## config.mk

```make
export PLATFORM = asap7
export DESIGN_NAME = prog_run_ctrl
export DESIGN_NICKNAME = d
export VERILOG_FILES = /design/src/rtl/run_ctrl_pkg.sv /design/src/rtl/run_cycle_ctr.sv /design/src/rtl/prog_run_ctrl.sv
export SDC_FILE = /design/constraint.sdc
export NUM_CORES = 1
export LEC_CHECK = 0
export BUFFER_PORTS_ARGS = -buffer_cell BUFx2_ASAP7_75t_R
export CAP_MARGIN = 30
export CORE_UTILIZATION = 53
export CORNER = TC
export CTS_CLUSTER_SIZE = 25
export DETAILED_ROUTE_END_ITERATION = 7
export GPL_TIMING_DRIVEN = 0
export PLACE_DENSITY = 0.8
export SLEW_MARGIN = 10
export SYNTH_ARGS = -nofsm -noshare
export SYNTH_HDL_FRONTEND = slang
export SYNTH_SLANG_ARGS = --single-unit
```

## constraint.sdc

```tcl
# times in ps, capacitances in fF
create_clock -name Clk -period 345 [get_ports Clk]
set_clock_uncertainty 15 [all_clocks]
set_input_delay 51.75 -clock Clk [delete_from_list [all_inputs] [get_ports Clk]]
set_output_delay 51.75 -clock Clk [all_outputs]
set_load 1 [all_outputs]
```

## src/rtl/run_ctrl_pkg.sv

```systemverilog
`default_nettype none
// ============================================================================
// Module  : run_ctrl_pkg
// Brief   : Shared types and defaults for the 3BC run sequencer.
// Revision: 1.0 - initial release
// ============================================================================
package run_ctrl_pkg;

  localparam int          c_CYC_W   = 16;
  localparam logic [15:0] c_TIMEOUT = 16'd60000;

  typedef enum logic [2:0] {
    IDLE  = 3'd0,
    ARMED = 3'd1,
    LOAD  = 3'd2,
    RUN   = 3'd3,
    DONE  = 3'd4,
    FAULT = 3'd5
  } state_t;

  typedef struct packed {
    logic pcEn;
    logic pcLoad;
    logic ack;
    logic timeout;
  } runOut_t;

  // Moore output set for a state; registered alongside the state itself.
  function automatic runOut_t decodeOut(input state_t s);
    runOut_t o;
    o         = '0;
    o.pcEn    = (s == RUN);
    o.pcLoad  = (s == LOAD);
    o.ack     = (s == DONE) || (s == FAULT);
    o.timeout = (s == FAULT);
    return o;
  endfunction

endpackage
`default_nettype wire

```

## src/rtl/run_cycle_ctr.sv

```systemverilog
`default_nettype none
// ============================================================================
// Module  : run_cycle_ctr
// Brief   : RUN cycle counter with clear, enable and watchdog terminal count.
// Revision: 1.0 - initial release
// ============================================================================
module run_cycle_ctr #(
  parameter int               CYC_W   = 16,
  parameter logic [CYC_W-1:0] TIMEOUT = CYC_W'(60000)
) (
  input  logic             Clk,
  input  logic             Reset,
  input  logic             Clr,
  input  logic             En,
  output logic [CYC_W-1:0] Count,
  output logic             Tc
);

  logic [CYC_W-1:0] r_count;

  // Count enabled cycles; clear has priority over enable.
  always_ff @(posedge Clk) begin
    if (Reset || Clr) begin
      r_count <= '0;
    end else if (En) begin
      r_count <= r_count + CYC_W'(1);
    end
  end

  // Tc flags the cycle whose increment lands exactly on TIMEOUT.
  assign Tc    = (r_count == (TIMEOUT - CYC_W'(1)));
  assign Count = r_count;

endmodule
`default_nettype wire

```

## src/rtl/prog_run_ctrl.sv

```systemverilog
`default_nettype none
// ============================================================================
// Module  : prog_run_ctrl
// Brief   : Run sequencer: Start/Ack handshake, PC base load, PC enable
//           gating, cycle counting and runaway-program watchdog.
// Revision: 1.0 - initial release
// ============================================================================
module prog_run_ctrl
  import run_ctrl_pkg::*;
#(
  parameter int                        PC_W      = 10,
  parameter int                        CYC_W     = c_CYC_W,
  parameter int                        NUM_PROGS = 3,
  parameter logic [PC_W*NUM_PROGS-1:0] BASE_TBL  = '0,
  parameter logic [CYC_W-1:0]          TIMEOUT   = CYC_W'(c_TIMEOUT)
) (
  input  logic             Clk,
  input  logic             Reset,
  input  logic             Start,
  input  logic             HaltReq,
  output logic             PC_en,
  output logic             PC_load,
  output logic [PC_W-1:0]  PC_LoadVal,
  output logic [1:0]       ProgSel,
  output logic             Ack,
  output logic             Timeout,
  output logic [CYC_W-1:0] CycleCt
);

  state_t     r_state;
  runOut_t    r_out;
  logic [1:0] r_progSel;
  logic       w_cntClr;
  logic       w_cntEn;
  logic       w_tc;

  // The abort cycle is not counted; a halt cycle is.
  assign w_cntClr = (r_state == LOAD);
  assign w_cntEn  = (r_state == RUN) && !Start;

  run_cycle_ctr #(
    .CYC_W   (CYC_W),
    .TIMEOUT (TIMEOUT)
  ) u_cycleCtr (
    .Clk   (Clk),
    .Reset (Reset),
    .Clr   (w_cntClr),
    .En    (w_cntEn),
    .Count (CycleCt),
    .Tc    (w_tc)
  );

  // Sequencer FSM; outputs are registered together with the next state.
  always_ff @(posedge Clk) begin
    if (Reset) begin
      r_state   <= IDLE;
      r_out     <= '0;
      r_progSel <= '0;
    end else begin
      case (r_state)
        IDLE: begin
          if (Start) begin
            r_state <= ARMED;
            r_out   <= decodeOut(ARMED);
          end
        end
        ARMED: begin
          if (!Start) begin
            r_state <= LOAD;
            r_out   <= decodeOut(LOAD);
          end
        end
        LOAD: begin
          r_state <= RUN;
          r_out   <= decodeOut(RUN);
        end
        RUN: begin
          if (Start) begin
            r_state <= ARMED;
            r_out   <= decodeOut(ARMED);
          end else if (HaltReq) begin
            r_state <= DONE;
            r_out   <= decodeOut(DONE);
          end else if (w_tc) begin
            r_state <= FAULT;
            r_out   <= decodeOut(FAULT);
          end
        end
        DONE, FAULT: begin
          if (Start) begin
            r_state   <= ARMED;
            r_out     <= decodeOut(ARMED);
            r_progSel <= (r_progSel == 2'(NUM_PROGS - 1)) ? 2'd0 : r_progSel + 2'd1;
          end
        end
        default: begin
          r_state <= IDLE;
          r_out   <= '0;
        end
      endcase
    end
  end

  assign PC_en      = r_out.pcEn;
  assign PC_load    = r_out.pcLoad;
  assign Ack        = r_out.ack;
  assign Timeout    = r_out.timeout;
  assign ProgSel    = r_progSel;
  assign PC_LoadVal = BASE_TBL[int'(r_progSel)*PC_W +: PC_W];

endmodule
`default_nettype wire

```

## After elaboration in Yosys (flattened, before gate mapping)

Cells that the tools add are included.

| word-level totals | value |
|---|---|
| bits of input ports | 4 |
| logic and storage cells | 42 |
| flip-flop bits (word level) | 25 |
| output and inout bits | 32 |

| operators by class | value |
|---|---|
| add/sub/neg operators | 2 |
| shift-type cells | 1 |
| $mul | 1 |
| equal/unequal tests | 10 |
| muxes and demuxes | 13 |
| reductions and logical operators | 8 |

Operators with widths:

| cell | number |
|---|---|
| indexed part select 30 x 7 -> 10 bit, first input constant | 1 |
| 2-to-1 mux 4 bit | 5 |
| adder 16 x 1 -> 16 bit, second input constant | 1 |
| equality test 16 bit, second input constant | 1 |
| one-hot mux 4 bit (4 select lines) | 1 |
| 2-to-1 mux 3 bit | 5 |
| one-hot mux 3 bit (4 select lines) | 1 |
| equality test 3 x 2 -> 1 bit, second input constant | 2 |
| equality test 3 bit, second input constant | 2 |
| multiplier 2 x 3 -> 5 bit, second input constant | 1 |
| inequality test 4 x 3 -> 1 bit, second input constant | 1 |
| equality test 3 x 1 -> 1 bit, second input constant | 1 |
| logical NOT 3 bit | 1 |
| AND reduction 3 bit | 1 |
| OR reduction 3 bit | 1 |
| adder 2 x 1 -> 2 bit, second input constant | 1 |
| equality test 2 bit, second input constant | 1 |
| 2-to-1 mux 2 bit | 1 |
| inequality test 2 x 1 -> 1 bit, second input constant | 1 |
| inequality test 2 bit, second input constant | 1 |
| AND reduction 2 bit | 1 |
| OR reduction 2 bit | 1 |
| logical AND 1 bit | 1 |
| logical NOT 1 bit | 1 |
| logical OR 1 bit | 1 |

## Depth between registers and ports, before layout

Gate-level depths: netlist (run 1).

| depth | value |
|---|---|
| word-level depth | 5 |
| gate-level depth with buffers | 7 |
| gate-level depth less buffers | 5 |

## By module

A second synthesis (run 1) with hierarchy kept.

| unflattened totals | value |
|---|---|
| cells, all modules | 163 |
| area, all modules | 20.135 um2 |

Modules (own cells, without submodules):

| module | sequential area each (um2) | area an instance (um2) | instances | cells an instance |
|---|---|---|---|---|
| run_cycle_ctr | 4.666 | 12.495 | 1 | 100 |
| prog_run_ctrl | 2.333 | 7.640 | 1 | 63 |

## Worst setup path after synthesis (run 1)

No wires, ideal clock.

| path | value |
|---|---|
| path type | reg-to-reg |
| from | register u_cycleCtr.r_count[0], in the netlist u_cycleCtr.Count[0] |
| to | register u_cycleCtr.r_count[14], in the netlist u_cycleCtr.Count[14] |
| cell stages (with the launch flop) | 7 |
| setup slack | 43.6 ps |
| arrival time | 271.4 ps |
| data required time | 315.1 ps |
| path buffers | 1 |
| library setup time | 14.9 ps |
| cells stage by stage | DFFHQNx1 OR4x1 OR5x1 BUFx6f OR5x1 XNOR2x1 AND2x4 |

| on the way | value |
|---|---|
| longest elaborated chain between the ends | 1 |

RTL lines:

| element | RTL line | text |
|---|---|---|
| start, declared | run_cycle_ctr.sv:19 | `logic [CYC_W-1:0] r_count;` |
| start signal, assigned | run_cycle_ctr.sv:26 | `r_count <= r_count + CYC_W'(1);` |
| adder 16 x 1 -> 16 bit | run_cycle_ctr.sv:26 |  |

No other way between the ends.
A chain may end at the register's enable or synchronous reset.

## Worst setup path in the final report (run 1)

Ends and elaborated chain as after synthesis.

==> results of run 1 <==
## routing by layer
metal	vias up	wire length, um	global-route usage [%]	share of wire (%)
M7	-	0	0	0
M1	560	-	-	-
M6	0	0	0	0
M5	0	22	2.81	6.8
M2	688	115	13.6	36
M4	27	24	2.36	7.5
M3	65	158	14.3	49
## power groups by stage
stage                     sequential [uW]  clock (uW)  combinational, uW
after floorplan                      89.3           0               14.2
after global placement               89.4           0               17.2
after detailed placement             89.5           0               17.4
after CTS                            85.6        40.1               17.7
after global routing                 85.8        42.5               18.9
final                                85.7        39.7               17.8
## flip-flops by register name, indices dropped and copies added (netlist names)
name              count
PC_en                 1
Timeout               1
r_state               3
ProgSel               2
PC_load               1
u_cycleCtr.Count     16
## Yosys cell counts
cell type and count:
OAI21x1 4, AND2x4 1, AOI221x1 1, BUFx2 13, INVx2 1, AND5x1 1
AOI211x1 1, OR2x2 7, OA21x2 4, XNOR2x1 3, OA211x2 2, DFFHQNx1 24
INVx1 26, NOR2x1 4, OR5x1 5, AOI21x1 2, AND3x1 17, XNOR2x2 1
AND2x2 4, TIELOx1 1, AO21x1 2, BUFx3 1, BUFx6f 1, OR3x1 11
OR4x1 7, NAND2x1 10
## cell families (layout without fill, tap and decap cells)
family	after synthesis	after routing	synth area share, %
AOI/OAI and AO/OA	16	16	10.4
other	1	10	0.240
and+or+nand+nor	67	67	34.1
xor gates and xnor gates	4	4	3.77
DFF	24	24	38.5
buffers and inverters	42	71	13.1
## cell type report
type	instances	area share, %
Buffer	15	5.37
Sequential cell	24	31.9
Timing Repair Buffer	25	8.29
Tie cell	10	1.99
Clock buffer	4	1.53
Inverter	27	5.44
Tap cell	42	5.57
Multi-Input combinational cell	87	39.9
## worst min-delay path, stage by stage
cell	delay (ps)
BUFx2	15
OA21x2	21
AOI211x1	9
## repair_timing
action,in CTS,in global routing
endpoints found under the hold margin,1,0
hold buffers,1,0
setup endpoints to repair,0,0
## through the flow
step           power [uW]  cells  hold slack, ps
3_5_place_dp          107    229            44.1
4_1_cts               143    234            11.1
2_1_floorplan         104    163            41.3
5_1_grt               147    234            10.3
6_report              143    234            11.7
3_3_place_gp          107    229            43.3
## worst max path at each step
stage                                                start                                end  slack (ps)
after floorplan           u_cycleCtr.Count[0]$_SDFFE_PP0P_  u_cycleCtr.Count[14]$_SDFFE_PP0P_          44
after CTS                 u_cycleCtr.Count[0]$_SDFFE_PP0P_  u_cycleCtr.Count[14]$_SDFFE_PP0P_          24
after global routing      u_cycleCtr.Count[0]$_SDFFE_PP0P_  u_cycleCtr.Count[14]$_SDFFE_PP0P_          16
after global placement    u_cycleCtr.Count[0]$_SDFFE_PP0P_  u_cycleCtr.Count[14]$_SDFFE_PP0P_          33
final                     u_cycleCtr.Count[0]$_SDFFE_PP0P_  u_cycleCtr.Count[14]$_SDFFE_PP0P_          25
after detailed placement  u_cycleCtr.Count[0]$_SDFFE_PP0P_  u_cycleCtr.Count[14]$_SDFFE_PP0P_          30
==> metrics, run 1 <==
status=finished clean; final period utilization=92.7%; Core Util, Final=66.4%; total CTS buffers=3; FF/Latch Area=7.00 sq um; f_max=3.13 GHz; CTS resizes=0; DR DRC count=0; Hold Violations, Final=0; fin crit period=320 ps; synth top area cells=DFFHQNx1, AND3x1, INVx1; fillcell total=183; final WL=322 um; GRT overflow=0; pre-CTS setup slack=30.1 ps; Yosys reg bits=24; Fin Setup TNS=0 ps; CP delay by family, top=simple AND/OR/NAND/NOR gates; WP data required=370 ps; Post CTS Setup Buffer Count=0; Buf/Inv on CP=1; footprint of the multi-input gates=8.78 sq um; core footprint=33.1 sq um; area grow syn2layout=20.8%; Die Wd=7.86 um; max incr delay on CP=76 ps; first-pass GRT wire length=538 um; Worst-Margin Slew=60.0 ps; CP Cell Sequence=OR4x1 -> OR5x1 -> BUFx6f -> OR5x1 -> XNOR2x1 -> AND2x4; stages on the worst setup path=6; share of cells above drive strength 1=33.3%; worst-case clock buffer depth=2; hpwl dp=261 um; port bufs=24; Avg Cell Area, Syn=0.118 sq um; Max-slew headroom=81.2%; hold_sp=HaltReq; DIE AREA=61.8 sq um; commonest cells after routing, fill and taps aside=BUFx2, INVx1, DFFHQNx1, AND3x1, OR3x1; Sw Share=25.6%; Synth cell types=26; FF-to-FF path depth=6; kind of end point of the critical path=register; CP Max Fanout=9; Crit Path Class=reg2reg; Initial Util=55.0%; Cell Area, Synth=18.2 sq um; First-pass DRT Iterations=2; post-route antenna net violation count=0; DR vias=1340; Via density=5.73; PwrDens=6520 nW/um^2; min-delay worst type=in2reg; sequential power share=59.8%; # diodes=0; worst skew pair latency=50 ps; placed cell area=21.6 sq um; Core Rows=21; unrepaired setup endpoints after global routing=false; most common cell after layout, fill and taps aside=BUFx2; Internal Power=106 uW; largest net degree at the start of global routing=14; Combinational Power Share=12.5%; clock sink total=24; number of cells on the worst hold path=3; max-cap violation count=0; io pins=36; Design Area, Final=22.0 sq um; WHS Endpoint=Timeout$_SDFFE_PP0P_; H-tree depth=1; Top cell by count, worst path=OR5x1; R2R setup slack=25 ps; setup ws final=25.3 ps; Max rail drop VDD=4.33 mV; Max Slew Vio Count=0; Worst Setup Start Kind=register; placer congestion estimate=0.499; Critical R2R Capture=u_cycleCtr.Count[14]$_SDFFE_PP0P_; TritonCTS clock tree=done; r2r startpoint=u_cycleCtr.Count[0]$_SDFFE_PP0P_; vias in the first global route=1314; Final #Nets=197; critical path's slowest cell=DFFHQNx1; Seq/Total Area, Yosys=38.5%; switching power=36.6 uW; drt wl/cell=1.38 um; Clk pwr share=27.7%; Lkg Pwr=0.0208 uW; Worst-path clk slew=41 ps; post-synth top area cell=DFFHQNx1; GRT Overall Usage=6.75%; Synth top area share=38.5%; Critical Path AT=345 ps; Syn Inst Count=154; chip height=7.86 um; Root Buffer=BUFx2; count of final setup violators=0; DR iter-0 viols=6; Ys Warns=1
(Power assumes the default switching activity.)
==> inputs of run 2 (changes only) <==
--- a/config.mk
+++ b/config.mk
@@ -7,12 +7,12 @@
 export LEC_CHECK = 0
 export BUFFER_PORTS_ARGS = -buffer_cell BUFx2_ASAP7_75t_R
 export CAP_MARGIN = 30
-export CORE_UTILIZATION = 53
+export CORE_UTILIZATION = 48
 export CORNER = TC
 export CTS_CLUSTER_SIZE = 25
 export DETAILED_ROUTE_END_ITERATION = 7
 export GPL_TIMING_DRIVEN = 0
-export PLACE_DENSITY = 0.8
+export PLACE_DENSITY = 0.77
 export SLEW_MARGIN = 10
 export SYNTH_ARGS = -nofsm -noshare
 export SYNTH_HDL_FRONTEND = slang
==> constraint.sdc (replaced) <==
# times in ps, capacitances in fF
create_clock -name Clk -period 275 [get_ports Clk]
set_clock_uncertainty 15 [all_clocks]
set_input_delay 41.25 -clock Clk [delete_from_list [all_inputs] [get_ports Clk]]
set_output_delay 41.25 -clock Clk [all_outputs]
set_load 1 [all_outputs]
==> run 2 against run 1 <==
The flow now finishes with violations (negative setup slack). Utilization fell by 2.4 points. Final cell count rose by 6.4%. Sequential power rose by 25%. Critical path type unchanged. Largest cell class unchanged. Highest routed layer unchanged.
==> metrics, run 2 (synthesis gave the netlist of run 1 again) <==
CP Max Fanout=8 (-1); fin crit period=289 ps (-30.3 ps); H-tree depth=1 (unchanged); min-delay worst type=in2reg; status=complete, but fails checks; FF-to-FF path depth=6 (unchanged); share of cells above drive strength 1=38.0% (+4.7 points); placed cell area=21.6 sq um (+0.27%); drt wl/cell=1.34 um (-2.8%); Initial Util=50.2% (-4.8 points); Max-slew headroom=82.8% (+1.5 points); CP delay by family, top=simple AND/OR/NAND/NOR gates; setup ws final=-14.4 ps (-39.7 ps); Final #Nets=211 (+7.1%); max reg flops=16 (unchanged); DR DRC count=0 (unchanged); Worst Setup Start Kind=register; Crit Path Class=reg2reg; io pins=36 (unchanged); M4 Wirelength=26 um (+8.3%); kind of end point of the critical path=register; stages on the worst setup path=6 (unchanged); max incr delay on CP=62 ps (-15 ps); core footprint=36.2 sq um (+9.6%); GRT Overall Usage=6.26% (-0.49 points); unrepaired setup endpoints after global routing=true; Lkg Pwr=0.0236 uW (+13%); final period utilization=105% (+13 points); Via density=5.54 (-3.2%); post-route antenna net violation count=0 (unchanged); PwrDens=7530 nW/um^2 (+16%); DR iter-0 viols=30 (+24); worst-case clock buffer depth=2 (unchanged); DR vias=1380 (+3.0%); wire length on M2=116 um (+0.87%); vias in the first global route=1369 (+4.2%); final WL=333 um (+3.4%); commonest cells after routing, fill and taps aside=BUFx2, INVx1, DFFHQNx1, AND3x1, BUFx3; TritonCTS clock tree=done; # diodes=0 (unchanged); Max rail drop VDD=2.51 mV (-42%); Root Buffer=BUFx2; most common cell after layout, fill and taps aside=BUFx2; Max Slew Vio Count=0 (unchanged); count of final setup violators=9 (+9); chip height=8.16 um (+3.8%); Hold Violations, Final=0 (unchanged); port bufs=24 (unchanged); f_max=3.46 GHz (+10%); First-pass DRT Iterations=2 (unchanged); number of cells on the worst hold path=3 (unchanged); WL M3=171 um (+8.2%); CP Cell Sequence=OR4x1 -> OR5x1 -> BUFx6f -> OR5x1 -> XNOR2x1 -> AND2x4; clock sink total=24 (unchanged); max-cap violation count=0 (unchanged); failing checks=negative setup slack; Worst-path clk slew=41 ps (about the same); WP data required=303 ps (-67 ps); Top cell by count, worst path=OR5x1; DIE AREA=66.5 sq um (+7.7%); hold slack=2.32 ps (-9.37 ps); GRT overflow=0 (unchanged); Worst-Margin Slew=55.1 ps (-4.87 ps); worst skew pair latency=50 ps (about the same); Design Area, Final=23.2 sq um (+5.6%); Die Wd=8.16 um (+3.8%); Buf/Inv on CP=1 (unchanged); total CTS buffers=3 (unchanged); area grow syn2layout=27.6%; pre-CTS setup slack=-38.1 ps (-68.2 ps); first-pass GRT wire length=546 um (+1.5%); placer congestion estimate=0.463 (-7.1%); critical path's slowest cell=DFFHQNx1; Core Rows=22 (+4.8%); Critical Path AT=317 ps (-27 ps); hpwl dp=260 um (about the same); largest net degree at the start of global routing=13 (-1)
-- run 2: changes by cell type in the layout (fill, tap and decap cells not counted), sizes merged --
| cell | before | now |
|---|---|---|
| BUF | 44 | 57 |
-- run 2: final timing paths --
kind / startpoint / endpoint / slack [ps]
setup reg to reg: u_cycleCtr.Count[0]$_SDFFE_PP0P_ / u_cycleCtr.Count[14]$_SDFFE_PP0P_ / -14
hold / removal: HaltReq / Timeout$_SDFFE_PP0P_ / 2
setup / recovery: u_cycleCtr.Count[0]$_SDFFE_PP0P_ / u_cycleCtr.Count[14]$_SDFFE_PP0P_ / -14
hold reg to reg: Timeout$_SDFFE_PP0P_ / Timeout$_SDFFE_PP0P_ / 42
-- run 2: layout make-up --
class,count,area (sq um)
sequential,24,7.00
multi-input combinational,87,8.79
tap,44,1.28
tie,10,0.437
buffer,15,1.18
fill,217,13.0
inverter,27,1.20
timing repair buffer,39,3.11
clock buffer,3,0.219
-- run 2: what timing repair did --
action / CTS / global route
setup buffers: 9 / 5
gates resized for setup: 1 / 0
endpoints found under the hold margin: 5 / 0
endpoints found under the setup margin: 10 / 13
pin swaps: 4 / 6
hold buffers: 1 / 0
gates cloned: 0 / 0
-- run 2: worst min-delay path: cells and delay by family --
kind / cells / cell delay, ps
AO/OA/AOI/OAI: 2 / 30
buffers and inverters: 1 / 14
-- run 2: metrics by stage --
step                      std cells  power [uW]  setup TNS (ps)  util (%)
after floorplan                 163         130            -152         -
after global placement          231         134            -253      59.7
after detailed placement        231         134            -281      59.7
after CTS                       244         172           -50.7      62.8
after global routing            249         179            -130      64.0
final                           249         175           -65.2      64.0
-- run 2: report_power, final --
group          total, uW  switching (uW)  internal [uW]
combinational       25.8            13.0           12.8
sequential           107            1.70            105
clock               41.9            30.5           11.5
-- run 2: routing by layer --
layer	share of wire, %	vias to the layer above	global-route usage (%)
M1	-	587	-
M4	7.8	28	1.80
M7	0	-	0
M5	5.7	0	2.73
M3	51	73	14.1
M6	0	0	0
M2	35	692	11.7
==> inputs of run 3 (changes only) <==
--- a/config.mk
+++ b/config.mk
@@ -5,12 +5,13 @@
 export SDC_FILE = /design/constraint.sdc
 export NUM_CORES = 1
 export LEC_CHECK = 0
-export BUFFER_PORTS_ARGS = -buffer_cell BUFx2_ASAP7_75t_R
+export ABC_AREA = 1
 export CAP_MARGIN = 30
-export CORE_UTILIZATION = 48
+export CORE_UTILIZATION = 56
 export CORNER = TC
 export CTS_CLUSTER_SIZE = 25
 export DETAILED_ROUTE_END_ITERATION = 7
+export DONT_BUFFER_PORTS = 1
 export GPL_TIMING_DRIVEN = 0
 export PLACE_DENSITY = 0.77
 export SLEW_MARGIN = 10
==> run 3 against run 2 <==
Total power is 31% higher. Fmax is 9.3% higher. Via count is 19% higher. The run now ends clean. Largest power group unchanged. Hold slack better by 0.84 ps. Non-clock buffer count is 28 lower. Critical path depth is 3 higher. Sequential power is 11% higher. First-iteration DRC count is 53% lower. Die area is 8.9% higher. Sequential share of layout area is 4.1 points lower. Wire length is 23% higher.
==> metrics, run 3 <==
status=finished clean; kind of end point of the critical path=register; worst skew pair latency=51 ps (about the same); Initial Util=59.0% (+8.8 points); Root Buffer=BUFx2; Worst Setup Start Kind=register; clock sink total=24 (unchanged); Clk pwr share=22.0% (-2.0 points); drt wl/cell=1.45 um (+8.2%); placed cell area=25.5 sq um (+18%); Seq/Total Area, Yosys=29.5% (-9.0 points); Cell Area, Synth=23.7 sq um (+30%); footprint of the multi-input gates=13.8 sq um (+57%); Avg Cell Area, Syn=0.112 sq um (-5.2%); M4 Wirelength=46 um (+77%); unrepaired setup endpoints after global routing=false; WP data required=299 ps (-4 ps); Die Wd=8.51 um (+4.3%); Critical Path AT=289 ps (-28 ps); Crit Path Class=reg2reg; GRT Overall Usage=7.39% (+1.1 points); # diodes=0 (unchanged); f_max=3.78 GHz (+9.3%); Final #Nets=241 (+14%); Worst-Margin Slew=55.3 ps (+0.187 ps); Design Area, Final=26.9 sq um (+16%); most common cell in the netlist=INVx1; Yosys reg bits=24 (unchanged); top cells by count, synth=INVx1, NOR2x1, DFFHQNx1; largest net degree at the start of global routing=14 (+1); Synth cell types=24 (-7.7%); fin crit period=265 ps (-24.7 ps); Max Slew Vio Count=0 (unchanged); First-pass DRT Iterations=4 (+2); post-route antenna net violation count=0 (unchanged); sequential power share=52.0% (-9.3 points); DR DRC count=0 (unchanged); DR iter-0 viols=14 (-53%); Async S/R FF share, synth=0% (unchanged); Ys Warns=1 (unchanged); fillcell total=244 (+12%); main flop type after synthesis=DFFHQNx1; core footprint=40.2 sq um (+11%); count of final setup violators=0 (-9); commonest cells after routing, fill and taps aside=INVx1, NOR2x1, DFFHQNx1, NAND2x1, BUFx2; vias in the first global route=1562 (+14%); H-tree depth=1 (unchanged); Core Rows=23 (+4.5%); TritonCTS clock tree=done; Combinational Power Share=26.0% (+11 points); total CTS buffers=3 (unchanged); Max-slew headroom=82.7% (about the same); most common cell after layout, fill and taps aside=INVx1; first-pass GRT wire length=664 um (+22%); FF/Latch Area=7.01 sq um (+0.21%); PwrDens=8530 nW/um^2 (+13%); DIE AREA=72.4 sq um (+8.9%); switching power=74.6 uW (+65%); Max rail drop VDD=2.64 mV (+4.9%); Via density=5.84 (+5.3%); max reg flops=16 (unchanged); post-synth top area cell=DFFHQNx1; CP Max Fanout=4 (-4); Hold Violations, Final=0 (unchanged); Syn Inst Count=212 (+38%); wire length on M2=153 um (+32%); max-cap violation count=0 (unchanged); placer congestion estimate=0.517 (+12%); final period utilization=96.3% (-9.0 points); Fin Setup TNS=0 ps (+65.2 ps); Internal Power=155 uW (+19%); GRT overflow=0 (unchanged); DR vias=1646 (+19%); Sw Share=32.5% (+6.7 points); WL M3=192 um (+12%); chip height=8.51 um (+4.3%); Synth top area share=29.5% (-9.0 points); io pins=36 (unchanged); hpwl dp=319 um (+22%); Worst-path clk slew=44 ps (+4 ps); Lkg Pwr=0.0239 uW (+1.1%); min-delay worst type=in2reg; share of cells above drive strength 1=28.4% (-9.7 points); area grow syn2layout=13.4%; port bufs=0 (-100%); synth top area cells=DFFHQNx1, NOR2x1, NAND2x1; worst-case clock buffer depth=2 (unchanged); final WL=408 um (+23%)
[run 3: cell types whose count changed after synthesis, moves of 4 or more]
cell / delta
OR3x1: -9
OR5x1: -5
AOI21x1: +11
OR4x1: -6
NOR2x2: +6
NOR2x1: +23
AND3x1: -5
AND2x2: +7
AO21x1: +4
INVx1: +11
OAI21x1: +6
OR2x2: -7
NAND2x1: +11
NAND3x1: +4
[run 3: through the flow]
step	std cells	util (%)	power [uW]	hold WS, ps	setup slack (ps)
after floorplan	221	-	175	36.4	1.85
after global placement	267	63.3	180	38.3	-19.0
after detailed placement	267	63.3	180	38.5	-18.9
after CTS	276	65.5	229	4.02	7.96
after global routing	282	66.9	237	3.90	1.89
final	282	66.9	230	3.16	10.3
[run 3: power groups by stage]
stage	logic, uW	clock network, uW	registers [uW]
5_1_grt	62.8	54.2	120
4_1_cts	58.2	51.4	119
3_3_place_gp	54.4	0	125
2_1_floorplan	50.5	0	125
3_5_place_dp	54.8	0	126
6_report	59.6	50.6	119
[run 3: worst max-delay path: stages (launching register included)]
cell and delay (ps):
DFFHQNx2 75, INVx6 13, NOR2x2 15, NAND2x2 22
BUFx3 27, NOR2x1 15, INVx1 15, AOI21x1 25
OAI21x1 15, AOI21x1 14
[run 3: final cells by class]
cell class              count  share of cell area [%]
repair buffers             11                    3.52
well taps                  46                    4.98
flip-flops and latches     24                    26.1
tie cells                  10                    1.63
plain buffers              15                    4.33
multi-input cells         133                    51.1
clock buffers               4                    1.25
inverters                  39                    7.10
[run 3: worst paths after layout]
kind,depth (start not counted),to,start,slack [ps]
hold reg to reg,1,Timeout$_SDFFE_PP0P_,Timeout$_SDFFE_PP0P_,38
setup / recovery,9,PC_load$_SDFFE_PP0P_,r_state[2]$_SDFFE_PP0P_,10
hold / removal,4,Timeout$_SDFFE_PP0P_,HaltReq,3
setup reg to reg,9,PC_load$_SDFFE_PP0P_,r_state[2]$_SDFFE_PP0P_,10
[run 3: cells by family after synthesis]
logic type	after synthesis	synth area share, %
flops	24	29.5
other cells	1	0.184
simple gates	93	38.9
compound gates	40	18.6
buf+inv	54	12.8
[run 3: per-layer routing]
layer / up-vias / share of wire [%] / global-route usage, %
M4: 25 / 11 / 2.98
M3: 89 / 47 / 14.7
M6: 0 / 0 / 0
M2: 841 / 38 / 16.1
M5: 0 / 3.9 / 2.13
M7: - / 0 / 0
M1: 691 / - / -
[run 3: timing repair]
| item | CTS | global route |
|---|---|---|
| pin swaps | 1 | 1 |
| setup endpoints to repair | 10 | 3 |
| setup buffers | 4 | 6 |
| endpoints found under the hold margin | 4 | 0 |
| resized for setup | 2 | 2 |
| hold buffers | 1 | 0 |
